===== config.mk =====
export PLATFORM = ihp-sg13g2
export DESIGN_NAME = ps2_tx_flat
export DESIGN_NICKNAME = d
export VERILOG_FILES = /design/src/rtl/ps2_tx_if.sv /design/src/rtl/ps2_tx.sv /design/src/flat_wrapper.sv
export SDC_FILE = /design/constraint.sdc
export NUM_CORES = 1
export LEC_CHECK = 0
export BUFFER_PORTS_ARGS = -buffer_cell sg13g2_buf_2
export CAP_MARGIN = 20
export CORE_MARGIN = 20
export CORE_UTILIZATION = 51
export DETAILED_ROUTE_END_ITERATION = 10
export PLACE_DENSITY = 0.66
export SLEW_MARGIN = 0
export SYNTH_ARGS = -nofsm -noshare
export SYNTH_HDL_FRONTEND = slang
export SYNTH_SLANG_ARGS = --single-unit
export TNS_END_PERCENT = 10

===== constraint.sdc =====
create_clock -name clk -period 4 [get_ports clk]
set_input_delay 0.8 -clock clk [delete_from_list [all_inputs] [get_ports clk]]
set_output_delay 0.8 -clock clk [all_outputs]
set_load 0.03 [all_outputs]

===== src/rtl/ps2_tx_if.sv =====
// Command-byte handshake plus PS/2 pin levels and open-drain enables for the ps2_tx host transmitter.
// The slave modport is the transmitter; the master modport is the block that feeds it and owns the pins.
interface ps2_tx_if;
    logic [7:0] tx_data;
    logic       tx_valid;
    logic       tx_ready;
    logic       ps2_clk_i;
    logic       ps2_data_i;
    logic       ps2_clk_oe;
    logic       ps2_data_oe;
    logic       busy;
    logic       done;
    logic       error;

    modport master (
        output tx_data, tx_valid, ps2_clk_i, ps2_data_i,
        input  tx_ready, ps2_clk_oe, ps2_data_oe, busy, done, error
    );

    modport slave (
        input  tx_data, tx_valid, ps2_clk_i, ps2_data_i,
        output tx_ready, ps2_clk_oe, ps2_data_oe, busy, done, error
    );
endinterface


===== src/rtl/ps2_tx.sv =====
// PS/2 host-to-device byte transmitter: inhibit, request-to-send, 11 device clocks, ack check; PS2_TX_RETRY_EN adds one retry.
// Takes one byte per accept, about INHIBIT_CYCLES plus 11 device clocks; tx_ready is low while busy and requests are not queued.
module ps2_tx #(
    parameter int INHIBIT_CYCLES = 5000,
    parameter int TIMEOUT_CYCLES = 750000
) (
    input logic     clk,
    input logic     rst,
    ps2_tx_if.slave bus
);
    localparam logic [2:0] S_IDLE      = 3'd0;
    localparam logic [2:0] S_INHIBIT   = 3'd1;
    localparam logic [2:0] S_REQ       = 3'd2;
    localparam logic [2:0] S_RELEASE   = 3'd3;
    localparam logic [2:0] S_SEND      = 3'd4;
    localparam logic [2:0] S_ACK       = 3'd5;
    localparam logic [2:0] S_WAIT_IDLE = 3'd6;

    localparam int CNT_MAX = (TIMEOUT_CYCLES > INHIBIT_CYCLES) ? TIMEOUT_CYCLES : INHIBIT_CYCLES;
    localparam int CW      = $clog2(CNT_MAX + 1);
    localparam logic [CW-1:0] INH_LAST = CW'(INHIBIT_CYCLES - 1);
    localparam logic [CW-1:0] TO_LAST  = CW'(TIMEOUT_CYCLES - 1);

    logic          clk_s1_q, clk_s1_d;
    logic          clk_s2_q, clk_s2_d;
    logic          clk_h_q,  clk_h_d;
    logic          dat_s1_q, dat_s1_d;
    logic          dat_s2_q, dat_s2_d;
    logic [2:0]    state_q,  state_d;
    logic [CW-1:0] cnt_q,    cnt_d;
    logic [3:0]    bit_cnt_q, bit_cnt_d;
    logic [9:0]    frame_q,  frame_d;
    logic          data_oe_q, data_oe_d;
    logic          done_q,   done_d;
    logic          error_q,  error_d;
`ifdef PS2_TX_RETRY_EN
    logic          retry_q,  retry_d;
`endif

    logic fall;
    logic line_idle;
    logic timed;
    logic accept;
    logic fail;
    logic tx_ready;

    always_comb begin
        clk_s1_d = bus.ps2_clk_i;
        clk_s2_d = clk_s1_q;
        clk_h_d  = clk_s2_q;
        dat_s1_d = bus.ps2_data_i;
        dat_s2_d = dat_s1_q;
    end

    assign fall      = clk_h_q & ~clk_s2_q;
    assign line_idle = clk_s2_q & dat_s2_q;
    assign tx_ready  = (state_q == S_IDLE) & ~done_q & ~error_q;
    assign accept    = bus.tx_valid & tx_ready;
    assign timed     = (state_q == S_RELEASE) || (state_q == S_SEND) ||
                       (state_q == S_ACK)     || (state_q == S_WAIT_IDLE);

    always_comb begin
        state_d   = state_q;
        cnt_d     = cnt_q;
        bit_cnt_d = bit_cnt_q;
        frame_d   = frame_q;
        data_oe_d = data_oe_q;
        done_d    = 1'b0;
        error_d   = 1'b0;
        fail      = 1'b0;
`ifdef PS2_TX_RETRY_EN
        retry_d   = retry_q;
`endif

        if (timed) begin
            cnt_d = fall ? '0 : cnt_q + CW'(1);
        end

        case (state_q)
            S_IDLE: begin
                data_oe_d = 1'b0;
                if (accept) begin
                    // Stop, odd parity, then data; transmitted LSB first.
                    frame_d   = {1'b1, ~^bus.tx_data, bus.tx_data};
                    bit_cnt_d = 4'd0;
                    cnt_d     = '0;
                    state_d   = S_INHIBIT;
`ifdef PS2_TX_RETRY_EN
                    retry_d   = 1'b0;
`endif
                end
            end
            S_INHIBIT: begin
                if (cnt_q == INH_LAST) begin
                    cnt_d     = '0;
                    data_oe_d = 1'b1;
                    state_d   = S_REQ;
                end else begin
                    cnt_d = cnt_q + CW'(1);
                end
            end
            S_REQ: begin
                cnt_d   = '0;
                state_d = S_RELEASE;
            end
            S_RELEASE: begin
                if (fall) begin
                    data_oe_d = ~frame_q[0];
                    bit_cnt_d = 4'd1;
                    state_d   = S_SEND;
                end
            end
            S_SEND: begin
                if (fall) begin
                    data_oe_d = ~frame_q[bit_cnt_q];
                    bit_cnt_d = bit_cnt_q + 4'd1;
                    if (bit_cnt_q == 4'd9) begin
                        state_d = S_ACK;
                    end
                end
            end
            S_ACK: begin
                if (fall) begin
                    if (!dat_s2_q) begin
                        state_d = S_WAIT_IDLE;
                    end else begin
                        fail = 1'b1;
                    end
                end
            end
            S_WAIT_IDLE: begin
                if (line_idle) begin
                    done_d  = 1'b1;
                    state_d = S_IDLE;
                end
            end
            default: begin
                state_d   = S_IDLE;
                data_oe_d = 1'b0;
            end
        endcase

        // A device that released the lines in the same cycle still counts as a success.
        if (timed && !fall && (cnt_q == TO_LAST) && !(state_q == S_WAIT_IDLE && line_idle)) begin
            fail = 1'b1;
        end

        if (fail) begin
            data_oe_d = 1'b0;
            cnt_d     = '0;
            bit_cnt_d = 4'd0;
            done_d    = 1'b0;
`ifdef PS2_TX_RETRY_EN
            if (!retry_q) begin
                retry_d = 1'b1;
                state_d = S_INHIBIT;
            end else begin
                error_d = 1'b1;
                state_d = S_IDLE;
            end
`else
            error_d = 1'b1;
            state_d = S_IDLE;
`endif
        end
    end

    always_ff @(posedge clk or posedge rst) begin
        if (rst) begin
            clk_s1_q  <= 1'b1;
            clk_s2_q  <= 1'b1;
            clk_h_q   <= 1'b1;
            dat_s1_q  <= 1'b1;
            dat_s2_q  <= 1'b1;
            state_q   <= S_IDLE;
            cnt_q     <= '0;
            bit_cnt_q <= 4'd0;
            frame_q   <= '0;
            data_oe_q <= 1'b0;
            done_q    <= 1'b0;
            error_q   <= 1'b0;
`ifdef PS2_TX_RETRY_EN
            retry_q   <= 1'b0;
`endif
        end else begin
            clk_s1_q  <= clk_s1_d;
            clk_s2_q  <= clk_s2_d;
            clk_h_q   <= clk_h_d;
            dat_s1_q  <= dat_s1_d;
            dat_s2_q  <= dat_s2_d;
            state_q   <= state_d;
            cnt_q     <= cnt_d;
            bit_cnt_q <= bit_cnt_d;
            frame_q   <= frame_d;
            data_oe_q <= data_oe_d;
            done_q    <= done_d;
            error_q   <= error_d;
`ifdef PS2_TX_RETRY_EN
            retry_q   <= retry_d;
`endif
        end
    end

    // Clock drive is decoded from state so an async reset releases it at once.
    assign bus.ps2_clk_oe  = (state_q == S_INHIBIT) || (state_q == S_REQ);
    assign bus.ps2_data_oe = data_oe_q;
    assign bus.tx_ready    = tx_ready;
    assign bus.busy        = (state_q != S_IDLE);
    assign bus.done        = done_q;
    assign bus.error       = error_q;
endmodule


===== src/flat_wrapper.sv =====
// flat-port wrapper written by rule: the top's interface ports become plain ports
module ps2_tx_flat 
#(
    parameter int INHIBIT_CYCLES = 5000,
    parameter int TIMEOUT_CYCLES = 750000
)
  (clk, rst, bus_tx_data, bus_tx_valid, bus_ps2_clk_i, bus_ps2_data_i, bus_tx_ready, bus_ps2_clk_oe, bus_ps2_data_oe, bus_busy, bus_done, bus_error);
  ps2_tx_if bus_i ();
  input logic clk;
  input logic rst;
  input wire logic [$bits(bus_i.tx_data)-1:0] bus_tx_data;
  input wire logic [$bits(bus_i.tx_valid)-1:0] bus_tx_valid;
  input wire logic [$bits(bus_i.ps2_clk_i)-1:0] bus_ps2_clk_i;
  input wire logic [$bits(bus_i.ps2_data_i)-1:0] bus_ps2_data_i;
  output wire logic [$bits(bus_i.tx_ready)-1:0] bus_tx_ready;
  output wire logic [$bits(bus_i.ps2_clk_oe)-1:0] bus_ps2_clk_oe;
  output wire logic [$bits(bus_i.ps2_data_oe)-1:0] bus_ps2_data_oe;
  output wire logic [$bits(bus_i.busy)-1:0] bus_busy;
  output wire logic [$bits(bus_i.done)-1:0] bus_done;
  output wire logic [$bits(bus_i.error)-1:0] bus_error;
  assign bus_i.tx_data = bus_tx_data;
  assign bus_i.tx_valid = bus_tx_valid;
  assign bus_i.ps2_clk_i = bus_ps2_clk_i;
  assign bus_i.ps2_data_i = bus_ps2_data_i;
  assign bus_tx_ready = bus_i.tx_ready;
  assign bus_ps2_clk_oe = bus_i.ps2_clk_oe;
  assign bus_ps2_data_oe = bus_i.ps2_data_oe;
  assign bus_busy = bus_i.busy;
  assign bus_done = bus_i.done;
  assign bus_error = bus_i.error;
  ps2_tx #(.INHIBIT_CYCLES(INHIBIT_CYCLES), .TIMEOUT_CYCLES(TIMEOUT_CYCLES)) u_core (.clk(clk), .rst(rst), .bus(bus_i));
endmodule

==> results.py, run 1 <==
metrics = {
    "pwr": {
        "p_seq_share_pct": 55.9,
        "cellLeakagePower_nw": 271,
        "irDropWorstVdd_mv": 1.99,
        "power_frac_comb_pct": 31.8,
        "power_report.internal_total_mw": 1.05,
        "netSwitchingPower_uw": 434,
        "netSwitchingFraction_pct": 29.3,
        "power_per_cell_area_nw_per_um2": 284,
        "share_clk_of_total_power_pct": 12.3,
    },
    "clock_tree": {
        "postCtsSetupRepairBufs": 0,
        "clock_tree.root_cell": "sg13g2_buf_4",
        "ctsLongestPathBuffers": 2,
        "clk_pin_slew_ns": 0.05,
        "cts_resized": 0,
        "clock_tree_from_tritoncts": "built",
        "post_cts_hold_buffer_count": 0,
        "htreeDepth": 3,
        "worstSkewPairLatency_ns": 0.23,
        "cts_buffers": 9,
        "cts.sinks": 45,
    },
    "sta": {
        "report.final.hold_viol_count": 0,
        "totalNegativeSetupSlack_ns": 0,
        "slew-limit-headroom_pct": 86.7,
        "grt_setup_unrepaired": "false",
        "final_max_slew_viol_count": 0,
        "finClkSkew_ns": 0.00659,
        "setup_viol": 0,
        "fmax_mhz": 569,
        "post_layout_min_period_ns": 1.76,
        "drv_fanout": 0,
        "tightestPinTransition_ns": 0.334,
        "final_critical_path_setup_slack_ns": 2.24,
        "finalCritPeriodShare_pct": 43.9,
    },
    "floorplanning": {
        "die_area_um2": 19200,
        "tap_cells": 0,
        "chipHeight_um": 139,
        "num_io_pins": 19,
        "core_area_um2": 9250,
        "start_util_pct": 53.5,
        "placement_rows": 25,
        "die_x_um": 139,
    },
    "grt": {
        "grt_most_used_layer": "Metal2",
        "groute.layer.metal4.usage_pct": 0,
        "globalRouteOverflowTotal": 0,
        "antenna_found_initial": 0,
        "number_of_global_route_vias_before_repair": 2420,
        "grt_start_max_net_pins": 9,
        "first_pass_grt_wire_length_mm": 14.2,
        "metal3_usage_pct": 10.9,
        "track_usage_pct": 6.32,
        "metal2_layer_usage_reported_by_global_route_pct": 14.8,
    },
    "critical_path": {
        "data_arrival_time_of_the_critical_path_ns": 0.96,
        "crit_slowest_cell": "sg13g2_dfrbpq_1",
        "worst-endpoint-required_ns": 3.20,
        "ordered_cell_list_for_the_critical_path": "buf_1 -> xnor2_1 -> nor2_1 -> buf_2",
        "critPathMaxFanout": 8,
        "worst-path-buf-inv": 2,
        "timing.critical_path.from_type": "flip-flop",
        "worst_path_largest_cell_delay_ns": 0.24,
        "critPathKind": "reg2out",
        "path_delay_family": "buffers and inverters",
        "timing.critical_path.to_type": "output port",
    },
    "placement": {
        "pre_cts_ws_ns": 2.07,
        "numPortBuffers": 18,
        "place.detailed.hpwl_mm": 6.61,
        "gpl.final_weighted_congestion": 0.531,
    },
    "synthesis": {
        "synth.top_cells.by_count": "sg13g2_dfrbpq_1 (45), sg13g2_nand2_1 (32), sg13g2_a21oi_1 (30), sg13g2_nor2_1 (29), sg13g2_o21ai_1 (29)",
        "top_cells_by_area_synth": "sg13g2_dfrbpq_1 (45%), sg13g2_a21oi_1 (5.5%), sg13g2_o21ai_1 (5.3%), sg13g2_mux2_1 (5.1%), sg13g2_nand2_1 (4.7%)",
        "synth_top_area_share_pct": 44.5,
        "post-synth-top-area-cell": "sg13g2_dfrbpq_1",
        "synth.distinct_cells": 32,
        "synth_sequential_area_ratio_pct": 44.5,
        "synth_ff_type": "sg13g2_dfrbpq_1",
        "yosys_register_bits": 45,
        "postSynthCellCount": 319,
        "ys_warn_count": 1,
        "mappedNetlistNets": 332,
        "synthesized_cell_area_um2": 4950,
        "syn_area_per_cell_um2": 15.5,
        "post-synth-top-count-cell": "sg13g2_dfrbpq_1",
    },
    "detailed_routing": {
        "avgViaCountPerCell": 6.64,
        "final_wl_mm": 8.53,
        "ant_nets": 0,
        "post_drt_wl_per_cell_um": 24.2,
        "drt_iter0_markers": 128,
        "drt_first_pass_iters": 4,
        "remaining_drc_errors": 0,
        "vias": 2336,
    },
    "final_layout": {
        "num-nets-final": 364,
        "areaGrowthSynthToFinish_pct": 5.42,
        "nFillCells": 528,
        "antenna-diode-count": 0,
        "layout-drive-gt1-share_pct": 8.81,
    },
    "hold_path": {
        "hp-class": "reg2reg",
    },
    "status": {
        "outcome": "finished clean",
    },
    "run": {
        "drv.max_cap_violation_count": 0,
    },
}
-- cells in the final DEF (no fill, tap or decap) --
master | netlist | routed
sg13g2_xor2_1 | 2 | 2
sg13g2_inv_1 | 16 | 19
sg13g2_nor4_2 | 2 | 2
sg13g2_nor3_2 | 1 | 1
sg13g2_or2_1 | 4 | 4
sg13g2_nor4_1 | 2 | 2
sg13g2_a21oi_2 | 1 | 1
sg13g2_a22oi_1 | 7 | 7
sg13g2_buf_1 | 6 | 19
sg13g2_nor2b_1 | 5 | 5
sg13g2_and3_1 | 2 | 2
sg13g2_nand2b_1 | 7 | 7
sg13g2_nor2_1 | 29 | 29
sg13g2_nand3b_1 | 3 | 3
sg13g2_nand4_1 | 14 | 14
sg13g2_nor3_1 | 7 | 7
sg13g2_dfrbpq_1 | 45 | 45
sg13g2_a21o_1 | 7 | 7
sg13g2_a21oi_1 | 30 | 30
sg13g2_buf_2 | 5 | 18
sg13g2_and2_1 | 11 | 11
sg13g2_or3_1 | 2 | 2
sg13g2_or4_1 | 1 | 1
sg13g2_xnor2_1 | 8 | 8
sg13g2_buf_4 | 3 | 9
sg13g2_nand2_1 | 32 | 32
sg13g2_o21ai_1 | 29 | 29
sg13g2_nand3_1 | 16 | 16
sg13g2_mux4_1 | 2 | 2
sg13g2_and4_1 | 4 | 4
sg13g2_mux2_1 | 14 | 14
-- cells by family (layout without fill, tap and decap cells) --
group / after synthesis / count (layout) / share of synthesized area, %
AO/OA/AOI/OAI: 74 / 74 / 14.4
XOR/XNOR: 10 / 10 / 2.93
buffers and inverters: 32 / 65 / 5.38
flip-flops: 45 / 45 / 44.5
multiplexers: 16 / 16 / 6.67
AND/OR/NAND/NOR: 142 / 142 / 26.1
-- worst register-to-register path, stage by stage (launching register included) --
cell             delay [ns]
sg13g2_dfrbpq_1        0.25
sg13g2_nand4_1         0.32
sg13g2_nor4_2          0.20
sg13g2_nand4_1         0.19
sg13g2_nand3_1         0.19
sg13g2_buf_1           0.22
sg13g2_or2_1           0.13
sg13g2_nand3_1         0.07
-- layer usage --
metal   vias to the layer above  share of wire [%]  wire (um)
Metal1                     1225                  -          -
Metal2                     1070                 48       4090
Metal3                       41                 50       4250
Metal4                        0                2.2        187
Metal5                        -                  0          0
-- metrics by stage --
step	utilization, %	total power, mW	cells	area (um2)	hold WS [ns]
global route	56.4	1.58	352	5220	0.202
finish	56.4	1.48	352	5220	0.197
CTS	56.4	1.49	352	5220	0.198
global placement	54.8	1.30	340	5070	0.184
floorplan	-	1.21	319	4950	0.184
detailed placement	54.8	1.31	340	5070	0.186
-- power by group through the flow --
stage / clock network [mW] / logic, mW / registers (mW)
6_report: 0.183 / 0.472 / 0.830
5_1_grt: 0.209 / 0.526 / 0.842
4_1_cts: 0.191 / 0.469 / 0.832
3_5_place_dp: 0 / 0.467 / 0.839
3_3_place_gp: 0 / 0.461 / 0.836
2_1_floorplan: 0 / 0.401 / 0.811
-- final cells by class --
type                    count  area [um2]  share of cell area, %
multi-input cells         242        2480                   47.5
flip-flops and latches     45        2200                   42.2
repair buffers             37         301                   5.77
clock buffers               9         131                   2.50
inverters                  16        87.1                   1.67
clock inverters             3        16.3                  0.313
-- final timing paths --
kind	cells past startpoint	startpoint	endpoint	slack, ns
worst max-delay path	4	u_core.state_q[1]	bus_ps2_clk_oe	2.24
worst min-delay path	0	u_core.clk_s1_q	u_core.clk_h_d	0.20
worst max register to register	7	u_core.cnt_q[3]	u_core.bus.ps2_data_oe	2.32
worst min register to register	0	u_core.clk_s1_q	u_core.clk_h_d	0.20
max in group asynchronous	4	rst	u_core.cnt_q[6]	2.54
min in group asynchronous	2	rst	u_core.frame_q[4]	0.89
-- registers in the layout, summed over array words and instances, names as in the netlist --
| register | count |
|---|---|
| u_core.bus.done | 1 |
| u_core.state_q | 3 |
| u_core.cnt_q | 20 |
| u_core.frame_q | 10 |
| u_core.clk_h_d | 1 |
| u_core.dat_s1_q | 1 |
| u_core.dat_s2_q | 1 |
| u_core.bus.ps2_data_oe | 1 |
| u_core.bit_cnt_q | 4 |
| u_core.clk_h_q | 1 |
| u_core.bus.error | 1 |
| u_core.clk_s1_q | 1 |
Power figures use the tool's default switching activity.
==> run 2, diff against run 1 <==
--- a/config.mk
+++ b/config.mk
@@ -10,7 +10,7 @@
 export CORE_MARGIN = 20
 export CORE_UTILIZATION = 51
 export DETAILED_ROUTE_END_ITERATION = 10
-export PLACE_DENSITY = 0.66
+export PLACE_DENSITY = 0.69
 export SLEW_MARGIN = 0
 export SYNTH_ARGS = -nofsm -noshare
 export SYNTH_HDL_FRONTEND = slang
==> constraint.sdc (replaced) <==
create_clock -name clk -period 1.6 [get_ports clk]
set_input_delay 0.32 -clock clk [delete_from_list [all_inputs] [get_ports clk]]
set_output_delay 0.32 -clock clk [all_outputs]
set_load 0.03 [all_outputs]
==> run 2 against run 1 <==
Net effect: non-clock buffer count increased by 11; worst hold slack got worse by 0.010 ns; total power increased to 2.5 times the previous value; combinational power increased to 2.5 times the previous value; sequential power increased by 150%; clock skew decreased by 0.0030 ns; critical path depth increased by 2; critical endpoint is now u_core.cnt_q[14]; largest power group unchanged.
==> results.py, run 2 (synthesized netlist as in run 1, its figures left out) <==
metrics = {
    "status": {
        "outcome": "finished clean",
    },
    "grt": {
        "globalRouteOverflowTotal": 0,
        "antenna_found_initial": 0,
        "track_usage_pct": 6.16,
        "number_of_global_route_vias_before_repair": 2402,
        "first_pass_grt_wire_length_mm": 13.7,
        "grt_start_max_net_pins": 9,
    },
    "placement": {
        "gpl.final_weighted_congestion": 0.511,
        "pre_cts_ws_ns": 0.200,
        "dp_cells": 351,
        "numPortBuffers": 18,
        "place.detailed.hpwl_mm": 6.40,
    },
    "sta": {
        "report.final.hold_viol_count": 0,
        "final_critical_path_setup_slack_ns": 0.190,
        "slew-limit-headroom_pct": 88.7,
        "drv_fanout": 0,
        "fmax_mhz": 709,
        "finalCritPeriodShare_pct": 88.1,
        "post_layout_min_period_ns": 1.41,
        "grt_setup_unrepaired": "false",
        "totalNegativeSetupSlack_ns": 0,
        "finClkSkew_ns": 0.00361,
        "setup_viol": 0,
        "final_max_slew_viol_count": 0,
        "tightestPinTransition_ns": 0.283,
    },
    "floorplanning": {
        "num_io_pins": 19,
        "chipHeight_um": 139,
        "die_area_um2": 19200,
        "start_util_pct": 53.5,
        "tap_cells": 0,
        "die_x_um": 139,
        "placement_rows": 25,
        "core_area_um2": 9250,
    },
    "pwr": {
        "share_clk_of_total_power_pct": 12.5,
        "power_per_cell_area_nw_per_um2": 701,
        "irDropWorstVdd_mv": 7.26,
        "netSwitchingPower_mw": 1.08,
        "cellLeakagePower_nw": 265,
        "p_seq_share_pct": 55.7,
        "power_frac_comb_pct": 31.8,
        "total_power_mw": 3.72,
        "netSwitchingFraction_pct": 28.9,
        "power_report.internal_total_mw": 2.64,
    },
    "clock_tree": {
        "cts_buffers": 9,
        "htreeDepth": 3,
        "cts.sinks": 45,
        "postCtsSetupRepairBufs": 0,
        "cts_resized": 0,
        "worstSkewPairLatency_ns": 0.24,
        "post_cts_hold_buffer_count": 0,
        "clock_tree.root_cell": "sg13g2_buf_4",
        "clk_pin_slew_ns": 0.05,
        "clock_tree_from_tritoncts": "built",
        "ctsLongestPathBuffers": 2,
    },
    "final_layout": {
        "layout-drive-gt1-share_pct": 9.09,
        "max_ffs_per_register": 20,
        "antenna-diode-count": 0,
        "layout_common_cells": "sg13g2_dfrbpq_1 (45), sg13g2_nand2_1 (32), sg13g2_a21oi_1 (30)",
        "num-nets-final": 375,
        "reg.largest.list": "u_core.cnt_q x20, u_core.frame_q x10, u_core.bit_cnt_q x4",
        "largest-register": "u_core.cnt_q",
        "areaGrowthSynthToFinish_pct": 7.11,
        "layout_commonest_cell": "sg13g2_dfrbpq_1",
        "finalNonFillerCells": 363,
    },
    "detailed_routing": {
        "drt_iter0_markers": 122,
        "post_drt_wl_per_cell_um": 23.0,
        "final_wl_mm": 8.34,
        "vias": 2355,
        "remaining_drc_errors": 0,
        "ant_nets": 0,
        "drt_first_pass_iters": 5,
        "avgViaCountPerCell": 6.49,
    },
    "critical_path": {
        "timing.critical_path.from_type": "flip-flop",
        "worst-r2r-setup-slack_ns": 0.19,
        "regToRegStartpoint": "u_core.cnt_q[3]",
        "r2r-end": "u_core.cnt_q[14]",
        "critPathMaxFanout": 7,
        "worst-endpoint-required_ns": 1.72,
        "data_arrival_time_of_the_critical_path_ns": 1.53,
        "critPathKind": "reg2reg",
        "reg2reg_depth": 6,
        "timing.critical_path.to_type": "flip-flop",
    },
    "run": {
        "drv.max_cap_violation_count": 0,
    },
    "hold_path": {
        "number_of_instances_on_the_worst_hold_path": 2,
        "hold_end": "u_core.dat_s1_q",
        "worst_hold_startpoint": "bus_ps2_data_i",
        "hp-class": "in2reg",
    },
}
[run 2: cell types whose count changed in the layout (fill, tap and decap cells not counted)]
cell and delta:
sg13g2_buf_1 +9, sg13g2_buf_2 +2
[run 2: worst max path at each step]
stage                     cells after the start       startpoint  slack (ns)             endpoint
after floorplan                               1              rst        0.29  u_core.bit_cnt_q[0]
after global placement                        6  u_core.cnt_q[1]        0.20     u_core.cnt_q[16]
after detailed placement                      6  u_core.cnt_q[1]        0.20     u_core.cnt_q[14]
after CTS                                     6  u_core.cnt_q[3]        0.18     u_core.cnt_q[14]
after global routing                          6  u_core.cnt_q[3]        0.06     u_core.cnt_q[14]
final                                         6  u_core.cnt_q[3]        0.19     u_core.cnt_q[14]
[run 2: routing by layer]
metal | routed length (um) | GRT usage [%] | vias up
Metal4 | 135 | 0 | 2
Metal5 | 1 | 0 | -
Metal3 | 4210 | 10.8 | 34
Metal1 | - | - | 1244
Metal2 | 3980 | 14.2 | 1075
[run 2: critical path: stages (launching register included)]
cell	delay (ns)
sg13g2_dfrbpq_1	0.25
sg13g2_nand4_1	0.27
sg13g2_nor4_2	0.20
sg13g2_nand4_1	0.18
sg13g2_nand3_1	0.15
sg13g2_buf_1	0.18
sg13g2_nor2_1	0.07
[run 2: power groups by stage]
stage	Clock, mW	Combinational, mW	Sequential, mW
2_1_floorplan	0	1.00	2.03
3_3_place_gp	0	1.16	2.09
3_5_place_dp	0	1.18	2.09
4_1_cts	0.476	1.18	2.07
5_1_grt	0.515	1.31	2.10
6_report	0.464	1.18	2.07
[run 2: layout make-up]
| cell class | instances | area, um2 |
|---|---|---|
| clock inverters | 3 | 16.3 |
| fillers | 531 | 3950 |
| flip-flops and latches | 45 | 2200 |
| clock buffers | 9 | 131 |
| multi-input cells | 242 | 2480 |
| inverters | 16 | 87.1 |
| repair buffers | 48 | 385 |
[run 2: metrics by stage]
step           utilization (%)  cell area (um2)  hold WS [ns]
2_1_floorplan                -             4950         0.184
3_3_place_gp              55.7             5160         0.184
3_5_place_dp              55.7             5160         0.186
4_1_cts                   57.3             5310         0.181
5_1_grt                   57.3             5310         0.169
6_report                  57.3             5310         0.187
==> run 3, diff against run 2 <==
--- a/config.mk
+++ b/config.mk
@@ -5,12 +5,13 @@
 export SDC_FILE = /design/constraint.sdc
 export NUM_CORES = 1
 export LEC_CHECK = 0
+export ABC_AREA = 1
 export BUFFER_PORTS_ARGS = -buffer_cell sg13g2_buf_2
 export CAP_MARGIN = 20
 export CORE_MARGIN = 20
 export CORE_UTILIZATION = 51
 export DETAILED_ROUTE_END_ITERATION = 10
-export PLACE_DENSITY = 0.69
+export PLACE_DENSITY = 0.7
 export SLEW_MARGIN = 0
 export SYNTH_ARGS = -nofsm -noshare
 export SYNTH_HDL_FRONTEND = slang
==> constraint.sdc (replaced) <==
create_clock -name clk -period 1.2 [get_ports clk]
set_input_delay 0.24 -clock clk [delete_from_list [all_inputs] [get_ports clk]]
set_output_delay 0.24 -clock clk [all_outputs]
set_load 0.1 [all_outputs]
==> run 3 against run 2 <==
Net effect: the flow now finishes with violations (setup timing); die area is 8.9% lower; count of clock-buffer cells in the layout is 4 higher; cell area is 11% higher; wire length is 7.5% higher.
==> results.py, run 3 <==
metrics = {
    "status": {
        "outcome": "complete, but fails checks",
        "failed_checks": "setup timing",
    },
    "clock_tree": {
        "clk_pin_slew_ns": 0.04,
        "clock_tree_from_tritoncts": "built",
        "cts.sinks": 45,
        "cts_buffers": 9,
        "ctsLongestPathBuffers": 2,
        "clock_tree.root_cell": "sg13g2_buf_4",
        "post_cts_hold_buffer_count": 0,
        "worstSkewPairLatency_ns": 0.23,
        "htreeDepth": 3,
    },
    "final_layout": {
        "layout-drive-gt1-share_pct": 24.7,
        "layout_commonest_cell": "sg13g2_buf_1",
        "areaGrowthSynthToFinish_pct": 35.7,
        "num-nets-final": 441,
        "antenna-diode-count": 0,
        "reg.largest.list": "u_core.cnt_q x20, u_core.frame_q x10, u_core.bit_cnt_q x4",
        "nFillCells": 360,
        "max_ffs_per_register": 20,
        "largest-register": "u_core.cnt_q",
        "final_util_pct": 73.9,
        "layout_common_cells": "sg13g2_buf_1 (89), sg13g2_dfrbpq_1 (43), sg13g2_inv_1 (35)",
    },
    "grt": {
        "number_of_global_route_vias_before_repair": 2407,
        "first_pass_grt_wire_length_mm": 14.3,
        "track_usage_pct": 7.24,
        "antenna_found_initial": 0,
        "grt_start_max_net_pins": 9,
        "globalRouteOverflowTotal": 0,
    },
    "synthesis": {
        "synth_comb_area_leader": "simple AND/OR/NAND/NOR gates",
        "post-synth-top-count-cell": "sg13g2_nand2_1",
        "synthesized_cell_area_um2": 4340,
        "synth_compound_area_share_pct": 11.4,
        "synth.mux.area_fraction_pct": 2.51,
        "yosys_register_bits": 45,
        "ys_warn_count": 1,
        "mappedNetlistNets": 304,
        "synth.top_cells.by_count": "sg13g2_nand2_1 (46), sg13g2_dfrbpq_1 (45), sg13g2_inv_1 (38), sg13g2_nor2_1 (31), sg13g2_o21ai_1 (24)",
        "synth_top_area_share_pct": 50.8,
        "top_cells_by_area_synth": "sg13g2_dfrbpq_1 (51%), sg13g2_nand2_1 (7.7%), sg13g2_nor2_1 (5.2%), sg13g2_o21ai_1 (5.0%), sg13g2_inv_1 (4.8%)",
        "yosys.area_share.simple_pct": 25.9,
        "synth.distinct_cells": 24,
        "synth_sequential_area_ratio_pct": 50.8,
        "synth_ff_type": "sg13g2_dfrbpq_1",
        "syn_area_per_cell_um2": 14.9,
        "postSynthCellCount": 291,
        "post-synth-top-area-cell": "sg13g2_dfrbpq_1",
        "synth_xor_xnor_area_share_pct": 3.34,
    },
    "sta": {
        "final_critical_path_setup_slack_ns": -0.318,
        "setup_viol": 29,
        "final_max_slew_viol_count": 0,
        "tightestPinTransition_ns": 0.222,
        "report.final.hold_viol_count": 0,
        "grt_setup_unrepaired": "true",
        "drv_fanout": 0,
        "post_layout_min_period_ns": 1.52,
        "finClkSkew_ns": 0.00808,
        "fmax_mhz": 659,
        "finalCritPeriodShare_pct": 127,
        "slew-limit-headroom_pct": 91.1,
        "hold-worst-slack_ns": 0.120,
    },
    "floorplanning": {
        "core_area_um2": 7970,
        "die_x_um": 132,
        "num_io_pins": 19,
        "placement_rows": 23,
        "chipHeight_um": 132,
        "tap_cells": 0,
        "die_area_um2": 17500,
        "start_util_pct": 54.5,
    },
    "critical_path": {
        "critPathKind": "reg2reg",
        "ordered_cell_list_for_the_critical_path": "inv_4 -> nor2_2 -> nand2_2 -> nand2_2 -> nor2_2 -> nor2_2 -> inv_2 -> nor3_2 -> nand3_1 -> nand2_2 -> buf_1 -> buf_2 -> o21ai_1 -> nor2_2 -> nand2_2 -> o21ai_1",
        "crit_slowest_cell": "sg13g2_dfrbpq_2",
        "data_arrival_time_of_the_critical_path_ns": 1.61,
        "critPathMaxFanout": 6,
        "timing.critical_path.to_type": "flip-flop",
        "worst-endpoint-required_ns": 1.29,
        "worst_path_largest_cell_delay_ns": 0.20,
        "reg2reg_depth": 16,
        "timing.critical_path.from_type": "flip-flop",
    },
    "detailed_routing": {
        "wl_metal4_um": 546,
        "final_wl_mm": 8.96,
        "drt_iter0_markers": 145,
        "metal3_wl_post_dr_mm": 3.69,
        "drt_first_pass_iters": 4,
        "avgViaCountPerCell": 5.74,
        "vias": 2484,
        "ant_nets": 0,
        "remaining_drc_errors": 0,
        "post_drt_wl_per_cell_um": 20.7,
        "highest_layer": "Metal5",
        "routedLengthmetal2_mm": 4.70,
    },
    "placement": {
        "gpl.final_weighted_congestion": 0.490,
        "place.detailed.hpwl_mm": 6.60,
        "numPortBuffers": 18,
    },
    "pwr": {
        "total_power_mw": 2.67,
        "cellLeakagePower_nw": 169,
        "irDropWorstVdd_mv": 5.69,
        "power_per_cell_area_nw_per_um2": 453,
    },
    "hold_path": {
        "hp-class": "in2reg",
        "number_of_instances_on_the_worst_hold_path": 2,
    },
    "run": {
        "drv.max_cap_violation_count": 0,
    },
}
## run 3: changes by cell type in the layout (fill, tap and decap cells not counted), sizes merged, moves of 6 or more
cell	change
buf	+88
inv	+23
a21oi	-15
nand2	+15
and2	-11
mux2	-8
nor3	+7
a21o	-6
## run 3: path summary, 6_finish.rpt
kind,startpoint,to,slack (ns)
max,u_core.state_q[0],u_core.state_q[1],-0.32
max in group asynchronous,rst,u_core.clk_s1_q,0.54
max reg2reg,u_core.state_q[0],u_core.state_q[1],-0.32
min reg2reg,u_core.dat_s1_q,u_core.dat_s2_q,0.19
min in group asynchronous,rst,u_core.cnt_q[4],0.34
min,bus_ps2_data_i,u_core.dat_s1_q,0.12
## run 3: timing repair
action / 4_1_cts / 5_1_grt
setup endpoints to repair: 40 / 39
gates cloned: 0 / 0
setup buffers: 11 / 7
gates resized for setup: 36 / 28
pin swaps: 15 / 19
## run 3: critical path: cells and delay by family (launching register included)
| kind | cells | cell delay (ns) |
|---|---|---|
| AO/OA/AOI/OAI | 2 | 0.21 |
| flip-flops | 1 | 0.20 |
| AND/OR/NAND/NOR | 10 | 0.73 |
| buffers and inverters | 4 | 0.25 |
## run 3: cells by family (layout without fill, tap and decap cells)
group           after synthesis  in the layout
compound gates               52             52
xor+xnor                     10             10
buf+inv                      45            187
flops                        45             45
mux                           6              6
simple gates                133            133
## run 3: final cells by class
type / instances / area [um2] / share of cell area (%)
inverter: 39 / 236 / 4.00
multi-input combinational: 201 / 2040 / 34.7
clock inverter: 3 / 16.3 / 0.277
sequential: 45 / 2210 / 37.5
timing repair buffer: 132 / 1230 / 20.8
clock buffer: 13 / 160 / 2.71
## run 3: metrics by stage
stage	instances	worst slack, ns	setup TNS [ns]	area, um2
after floorplan	291	-0.654	-22.36	4400
after global placement	399	-0.260	-4.52	5280
after detailed placement	399	-0.375	-5.88	5280
after CTS	426	-0.280	-3.76	5730
after global routing	433	-0.437	-9.31	5890
final	433	-0.318	-5.99	5890
## run 3: where the power goes
group | switching, mW | internal [mW]
sequential | 0.00138 | 1.93
combinational | 0.0415 | 0.0335
clock | 0.343 | 0.321
## run 3: routing by layer
layer / GRT usage [%] / vias to the layer above
Metal2: 18.8 / 1097
Metal4: 0 / 3
Metal1: - / 1290
Metal5: 0 / -
Metal3: 11.1 / 94
